This design was run with a modified .lib file in place of the original IHP SG13G2 PDK's. Gate delays, capacitances and power were changed (see the excerpt below), so these are not the results of the original IHP SG13G2. The PDK's .lef, .gds and wire RC files are unchanged.

$ cat config.mk
export PLATFORM = ihp-sg13g2
export DESIGN_NAME = equiv_sweep_ctrl
export DESIGN_NICKNAME = d
export VERILOG_FILES = /design/src/rtl/equiv_pkg.sv /design/src/rtl/ej5.sv /design/src/rtl/equiv_sweep_ctrl.sv
export SDC_FILE = /design/constraint.sdc
export NUM_CORES = 1
export LEC_CHECK = 0
export BUFFER_PORTS_ARGS = -buffer_cell sg13g2_buf_2
export CAP_MARGIN = 20
export CELL_PAD_IN_SITES_DETAIL_PLACEMENT = 1
export CELL_PAD_IN_SITES_GLOBAL_PLACEMENT = 1
export CORE_UTILIZATION = 48
export DETAILED_ROUTE_END_ITERATION = 8
export LIB_FILES = /design/modified/sg13g2_stdcell_typ_1p20V_25C.lib
export PLACE_DENSITY_LB_ADDON = 0.3
export SLEW_MARGIN = 25
export SYNTH_ARGS = -nofsm -noshare
export SYNTH_HDL_FRONTEND = slang
export SYNTH_SLANG_ARGS = --single-unit
$ cat constraint.sdc
create_clock -name clk -period 1.9 [get_ports clk]
set_clock_uncertainty 0.15 [all_clocks]
set_input_delay 0.19 -clock clk [delete_from_list [all_inputs] [get_ports clk]]
set_output_delay 0.19 -clock clk [all_outputs]
set_load 0.005 [all_outputs]
$ cat src/rtl/equiv_pkg.sv
// Shared types and constants for the exhaustive equivalence sweep controller.
package equiv_pkg;

   typedef enum logic [2:0] {
      IDLE,
      APPLY,
      WAIT,
      CHECK,
      DONE
   } state_t;

   localparam int FM_F = 0;
   localparam int FM_G = 1;
   localparam int FM_H = 2;
   localparam int FM_L = 3;

   localparam int NUM_VECS = 8;
   localparam logic [2:0] LAST_VEC = 3'(NUM_VECS - 1);

endpackage

$ cat src/rtl/ej5.sv
// Four pairs of boolean expressions; each pair is two algebraically equivalent
// forms of the same function of A, B, C, so every pair should always agree.
module ej5 (
   input  logic [2:0] abc,
   output logic       f,
   output logic       fb,
   output logic       g,
   output logic       gb,
   output logic       h,
   output logic       hb,
   output logic       l,
   output logic       lb
);

   logic a;
   logic b;
   logic c;

   assign a = abc[2];
   assign b = abc[1];
   assign c = abc[0];

   assign f  = a & b;
   assign fb = ~(~a | ~b);

   assign g  = a ^ b;
   assign gb = (a & ~b) | (~a & b);

   // distributive law: C + AB == (C + A)(C + B)
   assign h  = c | (a & b);
   assign hb = (c | a) & (c | b);

   assign l  = ~(a & c);
   assign lb = ~a | ~c;

endmodule

$ cat src/rtl/equiv_sweep_ctrl.sv
// Walks all eight {A,B,C} vectors through the ej5 pairs and records mismatches.
// Optional build macro EQUIV_PIPE_EN registers the datapath outputs before compare.
module equiv_sweep_ctrl
   import equiv_pkg::*;
#(
   parameter int unsigned HOLD_CYCLES = 1
) (
   input  logic       clk,
   input  logic       rst,
   input  logic       start,
   output logic       busy,
   output logic       done,
   output logic       pass,
   output logic [3:0] fail_mask,
   output logic [3:0] err_count,
   output logic [2:0] first_fail_vec,
   output logic [2:0] abc
);

   localparam logic [3:0] HOLD_LAST = 4'(HOLD_CYCLES - 1);

   state_t     state;
   logic [3:0] hold_cnt;
   logic [3:0] mism;

   logic f, fb, g, gb, h, hb, l, lb;
   logic cf, cfb, cg, cgb, ch, chb, cl, clb;

   ej5 u_dp (
      .abc (abc),
      .f   (f),
      .fb  (fb),
      .g   (g),
      .gb  (gb),
      .h   (h),
      .hb  (hb),
      .l   (l),
      .lb  (lb)
   );

`ifdef EQUIV_PIPE_EN
   // Registered copy of the pair outputs; the WAIT state gives it a cycle to settle.
   always_ff @(posedge clk) begin
      if (rst) begin
         {cf, cfb, cg, cgb, ch, chb, cl, clb} <= '0;
      end else begin
         {cf, cfb, cg, cgb, ch, chb, cl, clb} <= {f, fb, g, gb, h, hb, l, lb};
      end
   end
`else
   assign {cf, cfb, cg, cgb, ch, chb, cl, clb} = {f, fb, g, gb, h, hb, l, lb};
`endif

   assign mism[FM_F] = cf ^ cfb;
   assign mism[FM_G] = cg ^ cgb;
   assign mism[FM_H] = ch ^ chb;
   assign mism[FM_L] = cl ^ clb;

   always_ff @(posedge clk) begin
      if (rst) begin
         state          <= IDLE;
         abc            <= '0;
         hold_cnt       <= '0;
         busy           <= 1'b0;
         done           <= 1'b0;
         pass           <= 1'b0;
         fail_mask      <= '0;
         err_count      <= '0;
         first_fail_vec <= '0;
      end else begin
         case (state)
            IDLE: begin
               done <= 1'b0;
               if (start) begin
                  state          <= APPLY;
                  abc            <= '0;
                  hold_cnt       <= '0;
                  busy           <= 1'b1;
                  pass           <= 1'b0;
                  fail_mask      <= '0;
                  err_count      <= '0;
                  first_fail_vec <= '0;
               end
            end
            APPLY: begin
               if (hold_cnt == HOLD_LAST) begin
                  hold_cnt <= '0;
`ifdef EQUIV_PIPE_EN
                  state    <= WAIT;
`else
                  state    <= CHECK;
`endif
               end else begin
                  hold_cnt <= hold_cnt + 4'd1;
               end
            end
            WAIT: begin
               state <= CHECK;
            end
            CHECK: begin
               fail_mask <= fail_mask | mism;
               // err_count is still zero exactly until the first failing vector
               if (|mism) begin
                  if (err_count != 4'(NUM_VECS))
                     err_count <= err_count + 4'd1;
                  if (err_count == 4'd0)
                     first_fail_vec <= abc;
               end
               if (abc == LAST_VEC) begin
                  state <= DONE;
                  busy  <= 1'b0;
                  done  <= 1'b1;
                  pass  <= ((fail_mask | mism) == 4'd0);
               end else begin
                  abc   <= abc + 3'd1;
                  state <= APPLY;
               end
            end
            DONE: begin
               done  <= 1'b0;
               state <= IDLE;
            end
            default: begin
               state <= IDLE;
               busy  <= 1'b0;
               done  <= 1'b0;
            end
         endcase
      end
   end

endmodule

$ cat ihp-sg13g2_excerpts/config.mk
# From ihp-sg13g2/config.mk (excerpt)
# The design's config.mk overrides what is set with ?=.
export DONT_USE_CELLS += \
sg13g2_lgcp_1 \
sg13g2_sighold \
sg13g2_slgcp_1 \
sg13g2_dfrbp_2
export CORE_MARGIN ?= 17.5
export PLACE_DENSITY ?= 0.65
export MIN_ROUTING_LAYER    ?= Metal2
export MAX_ROUTING_LAYER    ?= Metal5
$ cat ihp-sg13g2_excerpts/tech.lef
# From ihp-sg13g2/lef/sg13g2_tech.lef (excerpt)
LAYER Metal1
  TYPE ROUTING ;
  DIRECTION HORIZONTAL ;
  PITCH 0.42 ;
  WIDTH 0.16 ;
END Metal1
LAYER Metal2
  TYPE ROUTING ;
  DIRECTION VERTICAL ;
  PITCH 0.48 ;
  WIDTH 0.20 ;
END Metal2
LAYER Metal3
  TYPE ROUTING ;
  DIRECTION HORIZONTAL ;
  PITCH 0.42 ;
  WIDTH 0.20 ;
END Metal3
LAYER Metal4
  TYPE ROUTING ;
  DIRECTION VERTICAL ;
  PITCH 0.48 ;
  WIDTH 0.20 ;
END Metal4
LAYER Metal5
  TYPE ROUTING ;
  DIRECTION HORIZONTAL ;
  PITCH 0.42 ;
  WIDTH 0.20 ;
END Metal5
# From ihp-sg13g2/lef/sg13g2_stdcell.lef (excerpt)
SITE CoreSite
  CLASS CORE ;
  SIZE 0.48 BY 3.78 ;
END CoreSite
$ cat ihp-sg13g2_excerpts/setRC.tcl
# From ihp-sg13g2/setRC.tcl (excerpt)
# kohm/um and pF/um, for estimates until the routed wires are extracted.
set_layer_rc -layer Metal2 -resistance 2.53519E-03 -capacitance 1.69121E-04
set_layer_rc -layer Metal3 -resistance 1.54329E-03 -capacitance 1.82832E-04
set_layer_rc -layer Metal4 -resistance 6.31424E-04 -capacitance 1.66454E-04
set_layer_rc -layer Metal5 -resistance 6.84051E-04 -capacitance 8.57431E-05
set_wire_rc -signal -resistance 2.07259E-03 -capacitance 1.73072E-04
set_wire_rc -clock -resistance 2.48603E-03 -capacitance 1.44812E-04
$ cat ihp-sg13g2_excerpts/modified/cells.lib
/* modified .lib: these are not the original PDK's values */
/* Excerpt of the modified library that the flow read. It holds, for a selection of cell families,
   the type with the most instances after synthesis (run 1). Some cells of the worst setup path
   after synthesis (run 1) are included. Delay tables are given for some arcs of that path, cut to
   the rows and columns near its slews and loads. Of an arc's conditions, only those that set its
   delay on the path are kept. The other tables are samples, cut to their first index points. Other
   cells, attributes and tables are omitted. */
/* /design/modified/sg13g2_stdcell_typ_1p20V_25C.lib (modified) */
library (sg13g2_stdcell_typ_1p20V_25C) {
  delay_model : table_lookup;
  capacitive_load_unit (1,pf);
  leakage_power_unit : "1pW";
  time_unit : "1ns";
  voltage_unit : "1V";
  nom_voltage : 1.2;
  power_lut_template (POWER_7x7ds1) {
    variable_1 : input_transition_time;
    variable_2 : total_output_net_capacitance;
  }
  lu_table_template (TIMING_DELAY_7x7ds1) {
    variable_1 : input_net_transition;
    variable_2 : total_output_net_capacitance;
  }
  power_lut_template (passive_POWER_7x1ds1) {
    variable_1 : input_transition_time;
  }
  cell (sg13g2_a21oi_1) {
    area : 9.072;
    cell_leakage_power : 62.9624;
    pin (Y) {
      direction : "output";
      function : "!((A1*A2)+B1)";
      timing () {
        related_pin : "A1";
        timing_sense : negative_unate;
        timing_type : combinational;
        cell_rise (TIMING_DELAY_7x7ds1) {
          index_1 ("0.0186, 0.0966, 0.174");
          index_2 ("0.001, 0.0234, 0.039");
          values ( \
            "0.0558231, 0.212657, 0.319796", \
            "0.0864509, 0.251283, 0.358927", \
            "0.103217, 0.283758, 0.392771" \
          );
        }
      }
    }
    pin (A1) {
      direction : "input";
      capacitance : 0.00349615;
      rise_capacitance : 0.00346367;
      fall_capacitance : 0.00352863;
    }
    pin (A2) {
      direction : "input";
      capacitance : 0.00353741;
      rise_capacitance : 0.00359115;
      fall_capacitance : 0.00348367;
    }
    pin (B1) {
      direction : "input";
      capacitance : 0.00333882;
      rise_capacitance : 0.00342061;
      fall_capacitance : 0.00325704;
    }
  }
  cell (sg13g2_and2_1) {
    area : 9.072;
    cell_leakage_power : 110.088;
    pin (X) {
      direction : "output";
      function : "(A*B)";
      timing () {
        related_pin : "A";
        timing_sense : positive_unate;
        timing_type : combinational;
        cell_rise (TIMING_DELAY_7x7ds1) {
          index_1 ("0.0186, 0.0966, 0.174");
          index_2 ("0.001, 0.0234, 0.039");
          values ( \
            "0.0483972, 0.0986099, 0.130513", \
            "0.0718957, 0.122819, 0.154667", \
            "0.087316, 0.138842, 0.170855" \
          );
        }
      }
      internal_power () {
        related_pin : "B";
        rise_power (POWER_7x7ds1) {
          index_1 ("0.0186, 0.0966, 0.174");
          index_2 ("0.001, 0.0234, 0.039");
          values ( \
            "0.0150185, 0.015792, 0.0157965", \
            "0.0145446, 0.0152371, 0.0154222", \
            "0.0144583, 0.0150355, 0.0151023" \
          );
        }
      }
    }
    pin (A) {
      direction : "input";
      capacitance : 0.00236458;
      rise_capacitance : 0.00236626;
      fall_capacitance : 0.00236289;
    }
    pin (B) {
      direction : "input";
      capacitance : 0.00235859;
      rise_capacitance : 0.00240823;
      fall_capacitance : 0.00230895;
    }
  }
  cell (sg13g2_buf_8) {
    area : 23.5872;
    cell_leakage_power : 311.711;
    pin (X) {
      direction : "output";
      function : "A";
      timing () {
        related_pin : "A";
        timing_sense : positive_unate;
        timing_type : combinational;
        cell_rise (TIMING_DELAY_7x7ds1) {
          index_1 ("0.0186, 0.0966, 0.174");
          index_2 ("0.001, 0.1872, 0.312");
          values ( \
            "0.0648097, 0.149305, 0.20019", \
            "0.108667, 0.194526, 0.245239", \
            "0.1372, 0.225337, 0.275941" \
          );
        }
      }
    }
    pin (A) {
      direction : "input";
      capacitance : 0.0110499;
      rise_capacitance : 0.0112344;
      fall_capacitance : 0.0108653;
    }
  }
  cell (sg13g2_dfrbpq_1) {
    area : 48.9888;
    cell_leakage_power : 398.202;
    pin (Q) {
      direction : "output";
      function : "IQ";
      timing () {
        related_pin : "CLK";
        timing_sense : non_unate;
        timing_type : rising_edge;
        cell_rise (TIMING_DELAY_7x7ds1) {
          index_1 ("0.0186, 0.0966");
          index_2 ("0.001, 0.0234");
          values ( \
            "0.106292, 0.150658", \
            "0.13184, 0.176597" \
          );
        }
      }
    }
    pin (CLK) {
      direction : "input";
      capacitance : 0.00252041;
      rise_capacitance : 0.00270211;
      fall_capacitance : 0.00230842;
      internal_power () {
        rise_power (passive_POWER_7x1ds1) {
          index_1 ("0.0186, 0.0966, 0.174");
          values ( \
            "0.0181168, 0.0174832, 0.0175265" \
          );
        }
      }
    }
    pin (D) {
      direction : "input";
      capacitance : 0.00129185;
      rise_capacitance : 0.00128267;
      fall_capacitance : 0.00130105;
    }
    pin (RESET_B) {
      direction : "input";
      capacitance : 0.00462886;
      rise_capacitance : 0.0046379;
      fall_capacitance : 0.00462133;
    }
    ff (IQ,IQN) {
      clear : "RESET_B'";
      clocked_on : "CLK";
      next_state : "D";
    }
  }
  cell (sg13g2_inv_1) {
    area : 5.4432;
    cell_leakage_power : 31.5016;
    pin (Y) {
      direction : "output";
      function : "!(A)";
      timing () {
        related_pin : "A";
        timing_sense : negative_unate;
        timing_type : combinational;
        cell_rise (TIMING_DELAY_7x7ds1) {
          index_1 ("0.0186, 0.0966, 0.174");
          index_2 ("0.001, 0.0234, 0.039");
          values ( \
            "0.0137783, 0.0568809, 0.0858518", \
            "0.0266884, 0.0853439, 0.115469", \
            "0.0331377, 0.10789, 0.141529" \
          );
        }
      }
    }
    pin (A) {
      direction : "input";
      capacitance : 0.00286745;
      rise_capacitance : 0.0029192;
      fall_capacitance : 0.00281571;
    }
  }
  cell (sg13g2_mux2_1) {
    area : 18.144;
    cell_leakage_power : 137.95;
    pin (X) {
      direction : "output";
      function : "(!S*A0)+(S*A1)";
      timing () {
        related_pin : "S";
        timing_sense : negative_unate;
        timing_type : combinational;
        when : "(A0 * !A1)";
        cell_fall (TIMING_DELAY_7x7ds1) {
          index_1 ("0.0186, 0.0966, 0.174, 0.3294");
          index_2 ("0.001, 0.0234");
          values ( \
            "0.120588, 0.178075", \
            "0.149633, 0.207057", \
            "0.168141, 0.225463", \
            "0.19469, 0.252094" \
          );
        }
      }
    }
    pin (A0) {
      direction : "input";
      capacitance : 0.0030308;
      rise_capacitance : 0.00307708;
      fall_capacitance : 0.00298451;
    }
    pin (A1) {
      direction : "input";
      capacitance : 0.00314422;
      rise_capacitance : 0.00319032;
      fall_capacitance : 0.00309813;
    }
    pin (S) {
      direction : "input";
      capacitance : 0.00550484;
      rise_capacitance : 0.00555528;
      fall_capacitance : 0.00545439;
    }
  }
  cell (sg13g2_nand3b_1) {
    area : 12.7008;
    cell_leakage_power : 86.0954;
    pin (Y) {
      direction : "output";
      function : "!(!A_N*B*C)";
    }
    pin (A_N) {
      direction : "input";
      capacitance : 0.00213366;
      rise_capacitance : 0.00216242;
      fall_capacitance : 0.00210489;
    }
    pin (B) {
      direction : "input";
      capacitance : 0.00285417;
      rise_capacitance : 0.00295564;
      fall_capacitance : 0.00275268;
    }
    pin (C) {
      direction : "input";
      capacitance : 0.00287025;
      rise_capacitance : 0.0029867;
      fall_capacitance : 0.00275379;
    }
  }
  cell (sg13g2_nand4_1) {
    area : 10.8864;
    pin (Y) {
      direction : "output";
      function : "!(A*B*C*D)";
      timing () {
        related_pin : "C";
        timing_sense : negative_unate;
        timing_type : combinational;
        cell_fall (TIMING_DELAY_7x7ds1) {
          index_1 ("0.0186, 0.0966");
          index_2 ("0.001, 0.0234");
          values ( \
            "0.0530571, 0.172266", \
            "0.0702428, 0.192358" \
          );
        }
      }
    }
    pin (A) {
      direction : "input";
      capacitance : 0.00275619;
      rise_capacitance : 0.00278637;
      fall_capacitance : 0.002726;
    }
    pin (B) {
      direction : "input";
      capacitance : 0.00288993;
      rise_capacitance : 0.0029827;
      fall_capacitance : 0.00279714;
    }
    pin (C) {
      direction : "input";
      capacitance : 0.00290791;
      rise_capacitance : 0.00301288;
      fall_capacitance : 0.00280293;
    }
    pin (D) {
      direction : "input";
      capacitance : 0.00287937;
      rise_capacitance : 0.00299642;
      fall_capacitance : 0.00276232;
    }
  }
  cell (sg13g2_nor2_1) {
    area : 7.2576;
    cell_leakage_power : 73.8019;
    pin (Y) {
      direction : "output";
      function : "!(A+B)";
    }
    pin (A) {
      direction : "input";
      capacitance : 0.00343597;
      rise_capacitance : 0.00340376;
      fall_capacitance : 0.00346817;
    }
    pin (B) {
      direction : "input";
      capacitance : 0.00329854;
      rise_capacitance : 0.00338183;
      fall_capacitance : 0.00321523;
    }
  }
  cell (sg13g2_nor3_1) {
    area : 9.072;
    pin (Y) {
      direction : "output";
      function : "!(A+B+C)";
      timing () {
        related_pin : "C";
        timing_sense : negative_unate;
        timing_type : combinational;
        cell_rise (TIMING_DELAY_7x7ds1) {
          index_1 ("0.0186, 0.0966");
          index_2 ("0.001, 0.0234");
          values ( \
            "0.0643149, 0.299407", \
            "0.0935158, 0.333824" \
          );
        }
      }
    }
    pin (A) {
      direction : "input";
      capacitance : 0.00340241;
      rise_capacitance : 0.00335625;
      fall_capacitance : 0.00344856;
    }
    pin (B) {
      direction : "input";
      capacitance : 0.00341515;
      rise_capacitance : 0.00340429;
      fall_capacitance : 0.00342602;
    }
    pin (C) {
      direction : "input";
      capacitance : 0.0032756;
      rise_capacitance : 0.00336308;
      fall_capacitance : 0.00318811;
    }
  }
  cell (sg13g2_o21ai_1) {
    area : 9.072;
    cell_leakage_power : 111.443;
    pin (Y) {
      direction : "output";
      function : "!((A1+A2)*B1)";
      timing () {
        related_pin : "A1";
        timing_sense : negative_unate;
        timing_type : combinational;
        cell_rise (TIMING_DELAY_7x7ds1) {
          index_1 ("0.0186, 0.0966");
          index_2 ("0.001, 0.0234");
          values ( \
            "0.0487943, 0.163248", \
            "0.0696043, 0.186903" \
          );
        }
      }
      internal_power () {
        related_pin : "B1";
        rise_power (POWER_7x7ds1) {
          index_1 ("0.0186, 0.0966, 0.174");
          index_2 ("0.001, 0.0234, 0.039");
          values ( \
            "0.0025029, 0.00326191, 0.00325064", \
            "0.00227624, 0.00291308, 0.00297067", \
            "0.00249538, 0.00269929, 0.00290081" \
          );
        }
      }
    }
    pin (A1) {
      direction : "input";
      capacitance : 0.00424815;
      rise_capacitance : 0.00436487;
      fall_capacitance : 0.00413144;
    }
    pin (A2) {
      direction : "input";
      capacitance : 0.00420916;
      rise_capacitance : 0.0044447;
      fall_capacitance : 0.00397361;
    }
    pin (B1) {
      direction : "input";
      capacitance : 0.00404413;
      rise_capacitance : 0.00415752;
      fall_capacitance : 0.00393075;
    }
  }
  cell (sg13g2_or3_1) {
    area : 12.7008;
    cell_leakage_power : 89.0038;
    pin (X) {
      direction : "output";
      function : "(A+B+C)";
      timing () {
        related_pin : "A";
        timing_sense : positive_unate;
        timing_type : combinational;
        cell_rise (TIMING_DELAY_7x7ds1) {
          index_1 ("0.0186, 0.0966");
          index_2 ("0.001, 0.0234, 0.039");
          values ( \
            "0.0729487, 0.149383, 0.198775", \
            "0.119149, 0.196029, 0.245376" \
          );
        }
      }
    }
    pin (A) {
      direction : "input";
      capacitance : 0.00238669;
      rise_capacitance : 0.00239643;
      fall_capacitance : 0.00237697;
    }
    pin (B) {
      direction : "input";
      capacitance : 0.00232542;
      rise_capacitance : 0.00235923;
      fall_capacitance : 0.00229161;
    }
    pin (C) {
      direction : "input";
      capacitance : 0.00221083;
      rise_capacitance : 0.00229944;
      fall_capacitance : 0.00212224;
    }
  }
  cell (sg13g2_tiehi) {
    area : 7.2576;
    cell_leakage_power : 37.743;
    pin (L_HI) {
      direction : "output";
      function : "1";
    }
  }
  cell (sg13g2_xnor2_1) {
    area : 14.5152;
    cell_leakage_power : 107.122;
    pin (Y) {
      direction : "output";
      function : "!(A^B)";
      timing () {
        related_pin : "A";
        timing_sense : non_unate;
        timing_type : combinational;
        cell_rise (TIMING_DELAY_7x7ds1) {
          index_1 ("0.0186, 0.0966");
          index_2 ("0.001, 0.0234, 0.039");
          values ( \
            "0.0516763, 0.177094, 0.26253", \
            "0.0778409, 0.207654, 0.293435" \
          );
        }
      }
    }
    pin (A) {
      direction : "input";
      capacitance : 0.00584666;
      rise_capacitance : 0.00588118;
      fall_capacitance : 0.00581214;
    }
    pin (B) {
      direction : "input";
      capacitance : 0.00529184;
      rise_capacitance : 0.00531399;
      fall_capacitance : 0.00526969;
    }
  }
}
The following results are with the modified .lib, not the original.
======== Cells and area after synthesis (run 1), for the excerpt's cell types ========
instances and area
  cell                           number  area (um^2)
  dfrbpq_1                       24      1175.7
  and2_1                         11      99.8
  o21ai_1                        9       81.6
  a21oi_1                        8       72.6
  nor2_1                         7       50.8
  nor3_1                         5       45.4
  inv_1                          4       21.8
  nand3b_1                       3       38.1
  or3_1                          3       38.1
  nand4_1                        3       32.7
  buf_8                          2       47.2
  mux2_1                         1       18.1
  xnor2_1                        1       14.5
  tiehi                          1       7.3
  types not in the excerpt (14)  28      286.7
  total                          110     2030.3

======== Cell delays on the worst setup path before layout (run 1) ========
OpenSTA, ideal clock, no wires.
launch
  path type ............................... flip-flop to flip-flop
  launch clock arrival .................... 0.0000 ns
arc by arc
  cell      arc     edge in and out  input slew (ns)  load (pF)  arc delay (ns)
  dfrbpq_1  CLK->Q  rise->rise       0.0000           0.0204     0.1386
  buf_8     A->X    rise->rise       0.0623           0.0310     0.1031
  nand4_1   C->Y    rise->fall       0.0357           0.0085     0.0968
  nor3_1    C->Y    fall->rise       0.0894           0.0056     0.1396
  mux2_1    S->X    rise->fall       0.1374           0.0013     0.1602
at the end point
  arrival ................................. 0.6382 ns
  required time ........................... 1.6682 ns
  slack ................................... 1.0299 ns

The following results are with the modified .lib, not the original.
==> results.sh, run 1 <==
export IMPL_status="complete, no violations"
export IMPL_antennaDiodeCount=0
export IMPL_rsz0062_at_grt="false"
export IMPL_first_iter_violations=81
export IMPL_n_fill_cell=272
export IMPL_drt_vias_per_instance=5.52
export IMPL_crit_family="simple AND/OR/NAND/NOR gates"
export IMPL_cts_resized=0
export IMPL_timing_final_ws_setup_ns=0.872
export IMPL_worstPathArrival_ns=1.04
export IMPL_die_w_um=100
export IMPL_postSynthCellCount=110
export IMPL_startpoint_type="flop"
export IMPL_hpwl_mm=2.88
export IMPL_dr_total_vias=866
export IMPL_fmax_mhz=973
export IMPL_r2r_cells=4
export IMPL_dpl_worst_slack_ns=0.740
export IMPL_cts_sinks=24
export IMPL_hold_path_class="flop to flop"
export IMPL_yosysSeqAreaShare=0.579
export IMPL_hold_buffers=0
export IMPL_final_cells=157
export IMPL_grt_pass1_vias=936
export IMPL_drc=0
export IMPL_slowest_stage="a21oi_1"
export IMPL_coreArea_um2=3890
export IMPL_insertion_delay_ns=0.25
export IMPL_netlist_area_um2=2030
export IMPL_yosysWarnings=1
export IMPL_numCtsBuffers=5
export IMPL_synth_cell_type_count=28
export IMPL_reg2reg_to="first_fail_vec[1]$_SDFFE_PP0P_"
export IMPL_grt_pass1_wl_mm=5.85
export IMPL_r2r_start="state[2]$_SDFFE_PP0P_"
export IMPL_slowest_delay_ns=0.19
export IMPL_fin_nets=162
export IMPL_cts_tree="built"
export IMPL_worstPathRequired_ns=1.91
export IMPL_layout_drive_gt1_share=0.166
export IMPL_holdPathEnd="err_count[0]$_SDFFE_PP0P_"
export IMPL_dp_cells=152
export IMPL_drv_slew=0
export IMPL_period_share=0.541
export IMPL_power_leakage_nw=57.2
export IMPL_worstSetupEndpointType="flop"
export IMPL_cts_reportedPaths_clkPinSlew_ns=0.07
export IMPL_n_tap_cell=0
export IMPL_fin_tns_setup_ns=0
export IMPL_layout_min_cycle_time_ns=1.03
export IMPL_power_density_nw_per_um2=566
export IMPL_min_path_cells=1
export IMPL_maxCapViolCount=0
export IMPL_reg2reg_slack_ns=0.87
export IMPL_wire_per_inst_um=23.1
export IMPL_max_slew_margin=0.875
export IMPL_drt_pass1_iterations=4
export IMPL_synth_area_per_cell_um2=18.5
export IMPL_cts_max_path_buffers=2
export IMPL_hold_viol=0
export IMPL_worstMarginPinSlew_ns=0.313
export IMPL_peakVddDrop_uv=3520
export IMPL_hold_start="err_count[0]$_SDFFE_PP0P_"
export IMPL_final_util=0.610
export IMPL_gp_congestion=0.490
export IMPL_path_buf_inv=1
export IMPL_grtUsageTotal=0.0563
export IMPL_worstPathCellList="nor2_2, a21oi_1, buf_1, and2_1"
export IMPL_io_buffers=19
export IMPL_totalWireLength_mm=3.62
export IMPL_io_pins=20
export IMPL_ant_nets=0
export IMPL_post_cts_setup_buffers=0
export IMPL_worstSetupPathType="flop to flop"
export IMPL_drv_fanout=0
export IMPL_start_util=0.522
export IMPL_setup_viol=0
export IMPL_dieArea_um2=10000
export IMPL_synth_seq_cells=24
export IMPL_htree_levels=2
export IMPL_cp_max_fo=8
export IMPL_rows=16
export IMPL_gr_total_overflow=0
export IMPL_grt_max_degree=9
export IMPL_cts_root_buffer="buf_2"
export IMPL_fp_dieH_um=100
export IMPL_area_growth_pct=16.9
export IMPL_antenna_found_initial=0
## how the worst max path moves through the flow
stage | cells after the start | startpoint | endpoint
after floorplan | 4 | state[0]$_SDFFE_PP0P_ | pass$_SDFFE_PP0P_
after global placement | 5 | start | first_fail_vec[2]$_SDFFE_PP0P_
after detailed placement | 5 | start | err_count[3]$_SDFFE_PP0P_
after CTS | 4 | state[2]$_SDFFE_PP0P_ | first_fail_vec[1]$_SDFFE_PP0P_
after global routing | 4 | state[2]$_SDFFE_PP0P_ | err_count[3]$_SDFFE_PP0P_
final | 4 | state[2]$_SDFFE_PP0P_ | first_fail_vec[1]$_SDFFE_PP0P_
## power breakdown
group,total [mW],switching (mW),internal [mW]
sequential,1.13,0.00574,1.12
combinational,0.0618,0.0361,0.0256
clock,0.154,0.0931,0.0611
total,1.34,0.135,1.21
## cells by family after synthesis
kind of cell,share of synthesized area
flops,0.579
other cells,0.00357
simple gates,0.248
compound gates,0.104
xor+xnor,0.00715
mux,0.00894
buf+inv,0.0492
## metrics by stage
stage,instance area (um^2),power [mW],hold slack [ns]
global placement,2330,1.21,0.0297
global route,2370,1.37,0.0516
finish,2370,1.34,0.0414
floorplan,2200,1.20,0.0266
CTS,2370,1.35,0.0445
detailed placement,2330,1.21,0.0306
## cell usage after synthesis, drive strengths merged
master  instances  area share
and2           11       0.049
xnor2           1      0.0071
a21oi           8       0.036
nand3           3       0.013
a221oi          3       0.021
nand3b          3       0.019
tiehi           1      0.0036
nor2            8       0.030
nor3            5       0.022
o21ai           9       0.040
mux2            1      0.0089
nand2b          3       0.013
inv             4       0.011
nor2b           6       0.029
nand2           2      0.0071
or3             3       0.019
dfrbpq         24        0.58
nor4            2       0.011
or2             3       0.013
a21o            1      0.0063
nand4           3       0.016
and3            1      0.0063
buf             5       0.038
## cell usage in the layout, fill, tap and decap left out
master,n
a21o_1,1
a21oi_1,8
a221oi_1,3
and2_1,11
and3_1,1
buf_1,5
buf_2,24
dfrbpq_1,24
inv_1,4
mux2_1,1
nand2_1,2
nand2b_1,3
nand3_1,3
nand3b_1,3
nand4_1,3
nor2_1,7
nor2_2,1
nor2b_1,5
nor2b_2,1
nor3_1,5
nor4_1,2
o21ai_1,9
or2_1,3
or3_1,3
tiehi,24
xnor2_1,1
## state kept, by name, summed over array words and instances (netlist names)
signal,count
hold_cnt,4
fail_mask,4
state,3
first_fail_vec,3
pass,1
abc,3
busy,1
done,1
err_count,4
## cell type report
| cell class | instances | area, um^2 | share of cell area |
|---|---|---|---|
| flip-flops and latches | 24 | 1180 | 0.495 |
| multi-input cells | 76 | 748 | 0.315 |
| repair buffers | 24 | 209 | 0.0879 |
| tie cells | 24 | 174 | 0.0734 |
| clock buffers | 5 | 45.4 | 0.0191 |
| inverters | 4 | 21.8 | 0.00917 |
## layer usage
metal / vias to the layer above / routed length [um] / share of wire / global-route usage
Metal1: 469 / - / - / -
Metal2: 377 / 2000 / 0.55 / 0.148
Metal3: 20 / 1530 / 0.42 / 0.0852
Metal4: 0 / 92 / 0.025 / 0
Metal5: - / 0 / 0 / 0
No activity file was read; power rests on OpenSTA's default activity.
==> run 2: changes to the inputs <==
--- a/config.mk
+++ b/config.mk
@@ -9,7 +9,7 @@
 export CAP_MARGIN = 20
 export CELL_PAD_IN_SITES_DETAIL_PLACEMENT = 1
 export CELL_PAD_IN_SITES_GLOBAL_PLACEMENT = 1
-export CORE_UTILIZATION = 48
+export CORE_UTILIZATION = 40
 export DETAILED_ROUTE_END_ITERATION = 8
 export LIB_FILES = /design/modified/sg13g2_stdcell_typ_1p20V_25C.lib
 export PLACE_DENSITY_LB_ADDON = 0.3
==> constraint.sdc (replaced) <==
create_clock -name clk -period 0.9 [get_ports clk]
set_clock_uncertainty 0.15 [all_clocks]
set_input_delay 0.09 -clock clk [delete_from_list [all_inputs] [get_ports clk]]
set_output_delay 0.09 -clock clk [all_outputs]
set_load 0.005 [all_outputs]
The following results are with the modified .lib, not the original.
==> run 2 against run 1 <==
Net effect: critical path depth did not move; routed wire length is 6.3% higher; register-to-register slack lost 0.85 ns; sequential share of layout area decreased by 3.6 points; utilization decreased by 7.4 points; maximum frequency increased by 17%; clock-buffer cell count unchanged.
==> results.sh, run 2 (synthesized netlist as in run 1, its figures left out) <==
export IMPL_die_w_um=106
export IMPL_cts_reportedPaths_clkPinSlew_ns=0.05
export IMPL_power_internal_mw=2.71
export IMPL_pwr_share_comb=0.054
export IMPL_drv_fanout=0
export IMPL_final_cell_mix="buf_2, tiehi, dfrbpq_1, and2_1, buf_1"
export IMPL_final_util=0.536
export IMPL_coreArea_um2=4800
export IMPL_wl_metal2_mm=2.43
export IMPL_power_leakage_nw=87.4
export IMPL_r2r_cells=4
export IMPL_antennaDiodeCount=0
export IMPL_grt_pass1_vias=1002
export IMPL_drc=0
export IMPL_insertion_delay_ns=0.23
export IMPL_first_iter_violations=60
export IMPL_wire_per_inst_um=22.4
export IMPL_seq_power_share=0.794
export IMPL_drv_slew=0
export IMPL_peakVddDrop_uv=15100
export IMPL_worstPathCellList="nor2_2, buf_2, a221oi_1, nor3_1"
export IMPL_n_tap_cell=0
export IMPL_cts_sinks=24
export IMPL_wl_metal3_mm=1.33
export IMPL_gr_total_overflow=0
export IMPL_worstMarginPinSlew_ns=0.173
export IMPL_rows=18
export IMPL_cts_max_path_buffers=2
export IMPL_cp_max_fo=7
export IMPL_maxCapViolCount=0
export IMPL_layout_drive_gt1_share=0.233
export IMPL_min_path_cells=3
export IMPL_fmax_mhz=1130
export IMPL_worstSetupEndpointType="flop"
export IMPL_fin_area_um2=2570
export IMPL_worstPathRequired_ns=0.89
export IMPL_slowest_stage="dfrbpq_2"
export IMPL_drt_pass1_iterations=4
export IMPL_fp_dieH_um=106
export IMPL_power_density_nw_per_um2=1170
export IMPL_clkPwrFrac=0.152
export IMPL_whs_ns=0.0144
export IMPL_ant_nets=0
export IMPL_p_switching_uw=315
export IMPL_path_buf_inv=1
export IMPL_antenna_found_initial=0
export IMPL_crit_family="simple AND/OR/NAND/NOR gates"
export IMPL_startpoint_type="flop"
export IMPL_numCtsBuffers=5
export IMPL_htree_levels=2
export IMPL_dieArea_um2=11300
export IMPL_fin_nets=177
export IMPL_reg_top3="err_count (4), fail_mask (4), hold_cnt (4)"
export IMPL_cts_tree="built"
export IMPL_swShare=0.104
export IMPL_metal4WireLength_um=85
export IMPL_max_slew_margin=0.931
export IMPL_status="complete, no violations"
export IMPL_io_buffers=19
export IMPL_start_util=0.423
export IMPL_rsz0062_at_grt="true"
export IMPL_totalWireLength_mm=3.85
export IMPL_io_pins=20
export IMPL_fin_tns_setup_ns=0
export IMPL_layout_min_cycle_time_ns=0.882
export IMPL_grt_pass1_wl_mm=6.22
export IMPL_slowest_delay_ns=0.15
export IMPL_period_share=0.980
export IMPL_drt_vias_per_instance=5.24
export IMPL_hpwl_mm=2.97
export IMPL_gp_congestion=0.474
export IMPL_grtUsageTotal=0.0525
export IMPL_dr_total_vias=902
export IMPL_cp_num_cells=4
export IMPL_area_growth_pct=26.7
export IMPL_hold_path_class="input pin to flop"
export IMPL_final_common_cell="buf_2"
export IMPL_setup_viol=0
export IMPL_worstPathArrival_ns=0.87
export IMPL_cts_root_buffer="buf_4"
export IMPL_dpl_cell_area_um2=2410
export IMPL_grt_max_degree=9
export IMPL_hold_viol=0
export IMPL_worstSetupPathType="flop to flop"
run 2: changes by cell type in the layout (fill, tap and decap cells not counted), sizes merged:
cell         before  now
dlygate4sd3       0    1
buf              29   43
run 2: cell type report:
type	instances	area, um^2
fill	339	2230
sequential	24	1180
multi-input combinational	76	767
timing repair buffer	39	356
tie	24	174
clock buffer	5	72.6
inverter	4	21.8
run 2: repair_timing:
item                                   in CTS  in global routing
pin swaps                                   1                  2
setup buffers                               0                  3
setup endpoints to repair                   9                 19
resized for setup                           3                 11
endpoints found under the hold margin       1                  0
hold buffers                                1                  0
run 2: stage by stage:
| stage | power (mW) | setup WS (ns) | instances |
|---|---|---|---|
| after floorplan | 2.54 | 0.0299 | 133 |
| after global placement | 2.57 | -0.00217 | 163 |
| after detailed placement | 2.57 | -0.0319 | 163 |
| after CTS | 3.02 | 0.00311 | 169 |
| after global routing | 3.09 | -0.0395 | 172 |
| final | 3.02 | 0.0182 | 172 |
run 2: final timing paths:
path / from / slack, ns / endpoint
hold reg to reg: err_count[0]$_SDFFE_PP0P_ / 0.04 / err_count[0]$_SDFFE_PP0P_
setup reg to reg: state[2]$_SDFFE_PP0P_ / 0.02 / busy$_SDFFE_PP0P_
setup / recovery: state[2]$_SDFFE_PP0P_ / 0.02 / busy$_SDFFE_PP0P_
hold / removal: rst / 0.01 / abc[1]$_SDFFE_PP0P_
run 2: worst min-delay path, delay by kind of cell:
family | cells | cell delay (ns)
buffers and inverters | 1 | 0.12
AOI/OAI and AO/OA | 2 | 0.16
run 2: power groups by stage:
stage                     combinational [mW]  sequential, mW  clock [mW]
after floorplan                        0.115            2.43           0
after global placement                 0.138            2.43           0
after detailed placement               0.141            2.43           0
after CTS                              0.149            2.39       0.476
after global routing                   0.179            2.40       0.518
final                                  0.162            2.40       0.459
run 2: routing by layer:
layer   track usage  part of all wire  vias to the layer above
Metal1            -                 -                      500
Metal2        0.150              0.63                      387
Metal3       0.0676              0.35                       15
Metal4      0.00305             0.022                        0
Metal5            0                 0                        -
==> run 3: changes to the inputs <==
--- a/config.mk
+++ b/config.mk
@@ -12,7 +12,7 @@
 export CORE_UTILIZATION = 40
 export DETAILED_ROUTE_END_ITERATION = 8
 export LIB_FILES = /design/modified/sg13g2_stdcell_typ_1p20V_25C.lib
-export PLACE_DENSITY_LB_ADDON = 0.3
+export PLACE_DENSITY_LB_ADDON = 0.1
 export SLEW_MARGIN = 25
 export SYNTH_ARGS = -nofsm -noshare
 export SYNTH_HDL_FRONTEND = slang
The following results are with the modified .lib, not the original.
==> run 3 against run 2 <==
Net effect: sequential power hardly changed; final area is 0.14% higher; utilization is 0.076 points higher; register-to-register slack hardly changed; critical path depth stayed put; global-route usage is 0.066 points lower; non-clock buffer count is 1 lower; critical path type unchanged; largest cell class unchanged.
==> results.sh, run 3 (synthesized netlist as in run 1, its figures left out) <==
export IMPL_status="complete, no violations"
export IMPL_die_w_um=106
export IMPL_final_cell_mix="buf_2, tiehi, dfrbpq_1, and2_1, buf_1"
export IMPL_hpwl_mm=2.88
export IMPL_totalWireLength_mm=3.85
export IMPL_power_leakage_nw=88.1
export IMPL_ant_nets=0
export IMPL_rsz0062_at_grt="true"
export IMPL_grt_max_degree=9
export IMPL_drv_slew=0
export IMPL_period_share=0.981
export IMPL_fin_tns_setup_ns=0
export IMPL_hold_viol=0
export IMPL_p_switching_uw=312
export IMPL_grt_pass1_wl_mm=6.26
export IMPL_hold_path_class="input pin to flop"
export IMPL_whs_ns=0.0363
export IMPL_antenna_found_initial=0
export IMPL_power_density_nw_per_um2=1170
export IMPL_io_buffers=19
export IMPL_cts_max_path_buffers=2
export IMPL_gp_congestion=0.468
export IMPL_grt_pass1_vias=1006
export IMPL_n_fill_cell=332
export IMPL_dp_cells=159
export IMPL_maxCapViolCount=0
export IMPL_fin_area_um2=2580
export IMPL_numCtsBuffers=5
export IMPL_worstMarginPinSlew_ns=0.204
export IMPL_path_buf_inv=1
export IMPL_rows=18
export IMPL_dpl_cell_area_um2=2380
export IMPL_htree_levels=2
export IMPL_peakVddDrop_uv=19600
export IMPL_cts_tree="built"
export IMPL_cp_max_fo=7
export IMPL_worstPathArrival_ns=0.88
export IMPL_seq_area_um2=1180
export IMPL_fin_nets=176
export IMPL_antennaDiodeCount=0
export IMPL_cts_root_buffer="buf_4"
export IMPL_layout_min_cycle_time_ns=0.883
export IMPL_setup_viol=0
export IMPL_seq_power_share=0.796
export IMPL_max_slew_margin=0.919
export IMPL_area_growth_pct=26.9
export IMPL_reg_top3="err_count (4), fail_mask (4), hold_cnt (4)"
export IMPL_dieArea_um2=11300
export IMPL_multi_input_area_um2=787
export IMPL_insertion_delay_ns=0.23
export IMPL_io_pins=20
export IMPL_crit_family="simple AND/OR/NAND/NOR gates"
export IMPL_n_tap_cell=0
export IMPL_worstSetupPathType="flop to flop"
export IMPL_first_iter_violations=77
export IMPL_start_util=0.423
export IMPL_fmax_mhz=1130
export IMPL_coreArea_um2=4800
export IMPL_pwr_share_comb=0.053
export IMPL_drt_vias_per_instance=5.44
export IMPL_gr_total_overflow=0
export IMPL_cts_reportedPaths_clkPinSlew_ns=0.05
export IMPL_drc=0
export IMPL_startpoint_type="flop"
export IMPL_wire_per_inst_um=22.5
export IMPL_cts_sinks=24
export IMPL_worstSetupEndpointType="flop"
export IMPL_final_common_cell="buf_2"
export IMPL_power_total_mw=3.01
export IMPL_drt_pass1_iterations=4
export IMPL_grtUsageTotal=0.0519
export IMPL_fp_dieH_um=106
export IMPL_slowest_delay_ns=0.15
export IMPL_swShare=0.103
export IMPL_dr_total_vias=931
export IMPL_clkPwrFrac=0.151
export IMPL_layout_drive_gt1_share=0.246
export IMPL_final_cells=171
export IMPL_power_internal_mw=2.70
export IMPL_drv_fanout=0
export IMPL_worstPathCellList="nor2_2, buf_2, a21oi_2, nor3_2"
export IMPL_worstPathRequired_ns=0.90
export IMPL_slowest_stage="dfrbpq_2"
[run 3: cell count changes in the layout (fill, tap and decap cells not counted)]
| cell | change |
|---|---|
| a21oi_1 | -1 |
| a21oi_2 | +1 |
| buf_1 | -1 |
| buf_8 | -1 |
| dlygate4sd2_1 | +1 |
| nor3_1 | -2 |
| nor3_2 | +2 |
[run 3: worst paths after layout]
check,startpoint,to,slack [ns],cells past startpoint
max reg2reg,state[2]$_SDFFE_PP0P_,hold_cnt[2]$_SDFFE_PP0P_,0.02,4
max,state[2]$_SDFFE_PP0P_,hold_cnt[2]$_SDFFE_PP0P_,0.02,4
min,rst,pass$_SDFFE_PP0P_,0.04,4
min reg2reg,first_fail_vec[2]$_SDFFE_PP0P_,first_fail_vec[2]$_SDFFE_PP0P_,0.04,1
[run 3: power by group through the flow]
stage,sequential [mW],combinational (mW),clock (mW)
after floorplan,2.43,0.115,0
after global placement,2.43,0.133,0
after detailed placement,2.43,0.136,0
after CTS,2.39,0.149,0.474
after global routing,2.40,0.176,0.511
final,2.40,0.159,0.455
[run 3: per-stage QoR]
stage / util / setup slack [ns]
global placement: 0.497 / -0.0419
floorplan: - / 0.0299
CTS: 0.526 / 0.000370
detailed placement: 0.497 / -0.0384
finish: 0.537 / 0.0172
global route: 0.537 / -0.0217
[run 3: area by class of cell]
type                            count  share of cell area
Sequential cell                    24               0.458
Multi-Input combinational cell     76               0.306
Timing Repair Buffer               38               0.132
Tie cell                           24              0.0676
Clock buffer                        5              0.0282
Inverter                            4             0.00845
[run 3: what timing repair did]
action | CTS | global route
pin swaps | 2 | 4
gates resized for setup | 3 | 10
hold buffers | 2 | 0
setup buffers | 2 | 3
endpoints found under the setup margin | 12 | 18
hold endpoints to repair | 1 | 0
[run 3: per-layer routing]
metal	part of all wire	global-route usage	wire (um)
Metal5	0	0	0
Metal4	0.0052	0	20
Metal3	0.38	0.0722	1470
Metal2	0.61	0.144	2360
[run 3: worst register-to-register path, stage by stage, from the launching register on]
cell and delay, ns:
dfrbpq_2 0.15, nor2_2 0.14, buf_2 0.15, a21oi_2 0.09, nor3_2 0.11
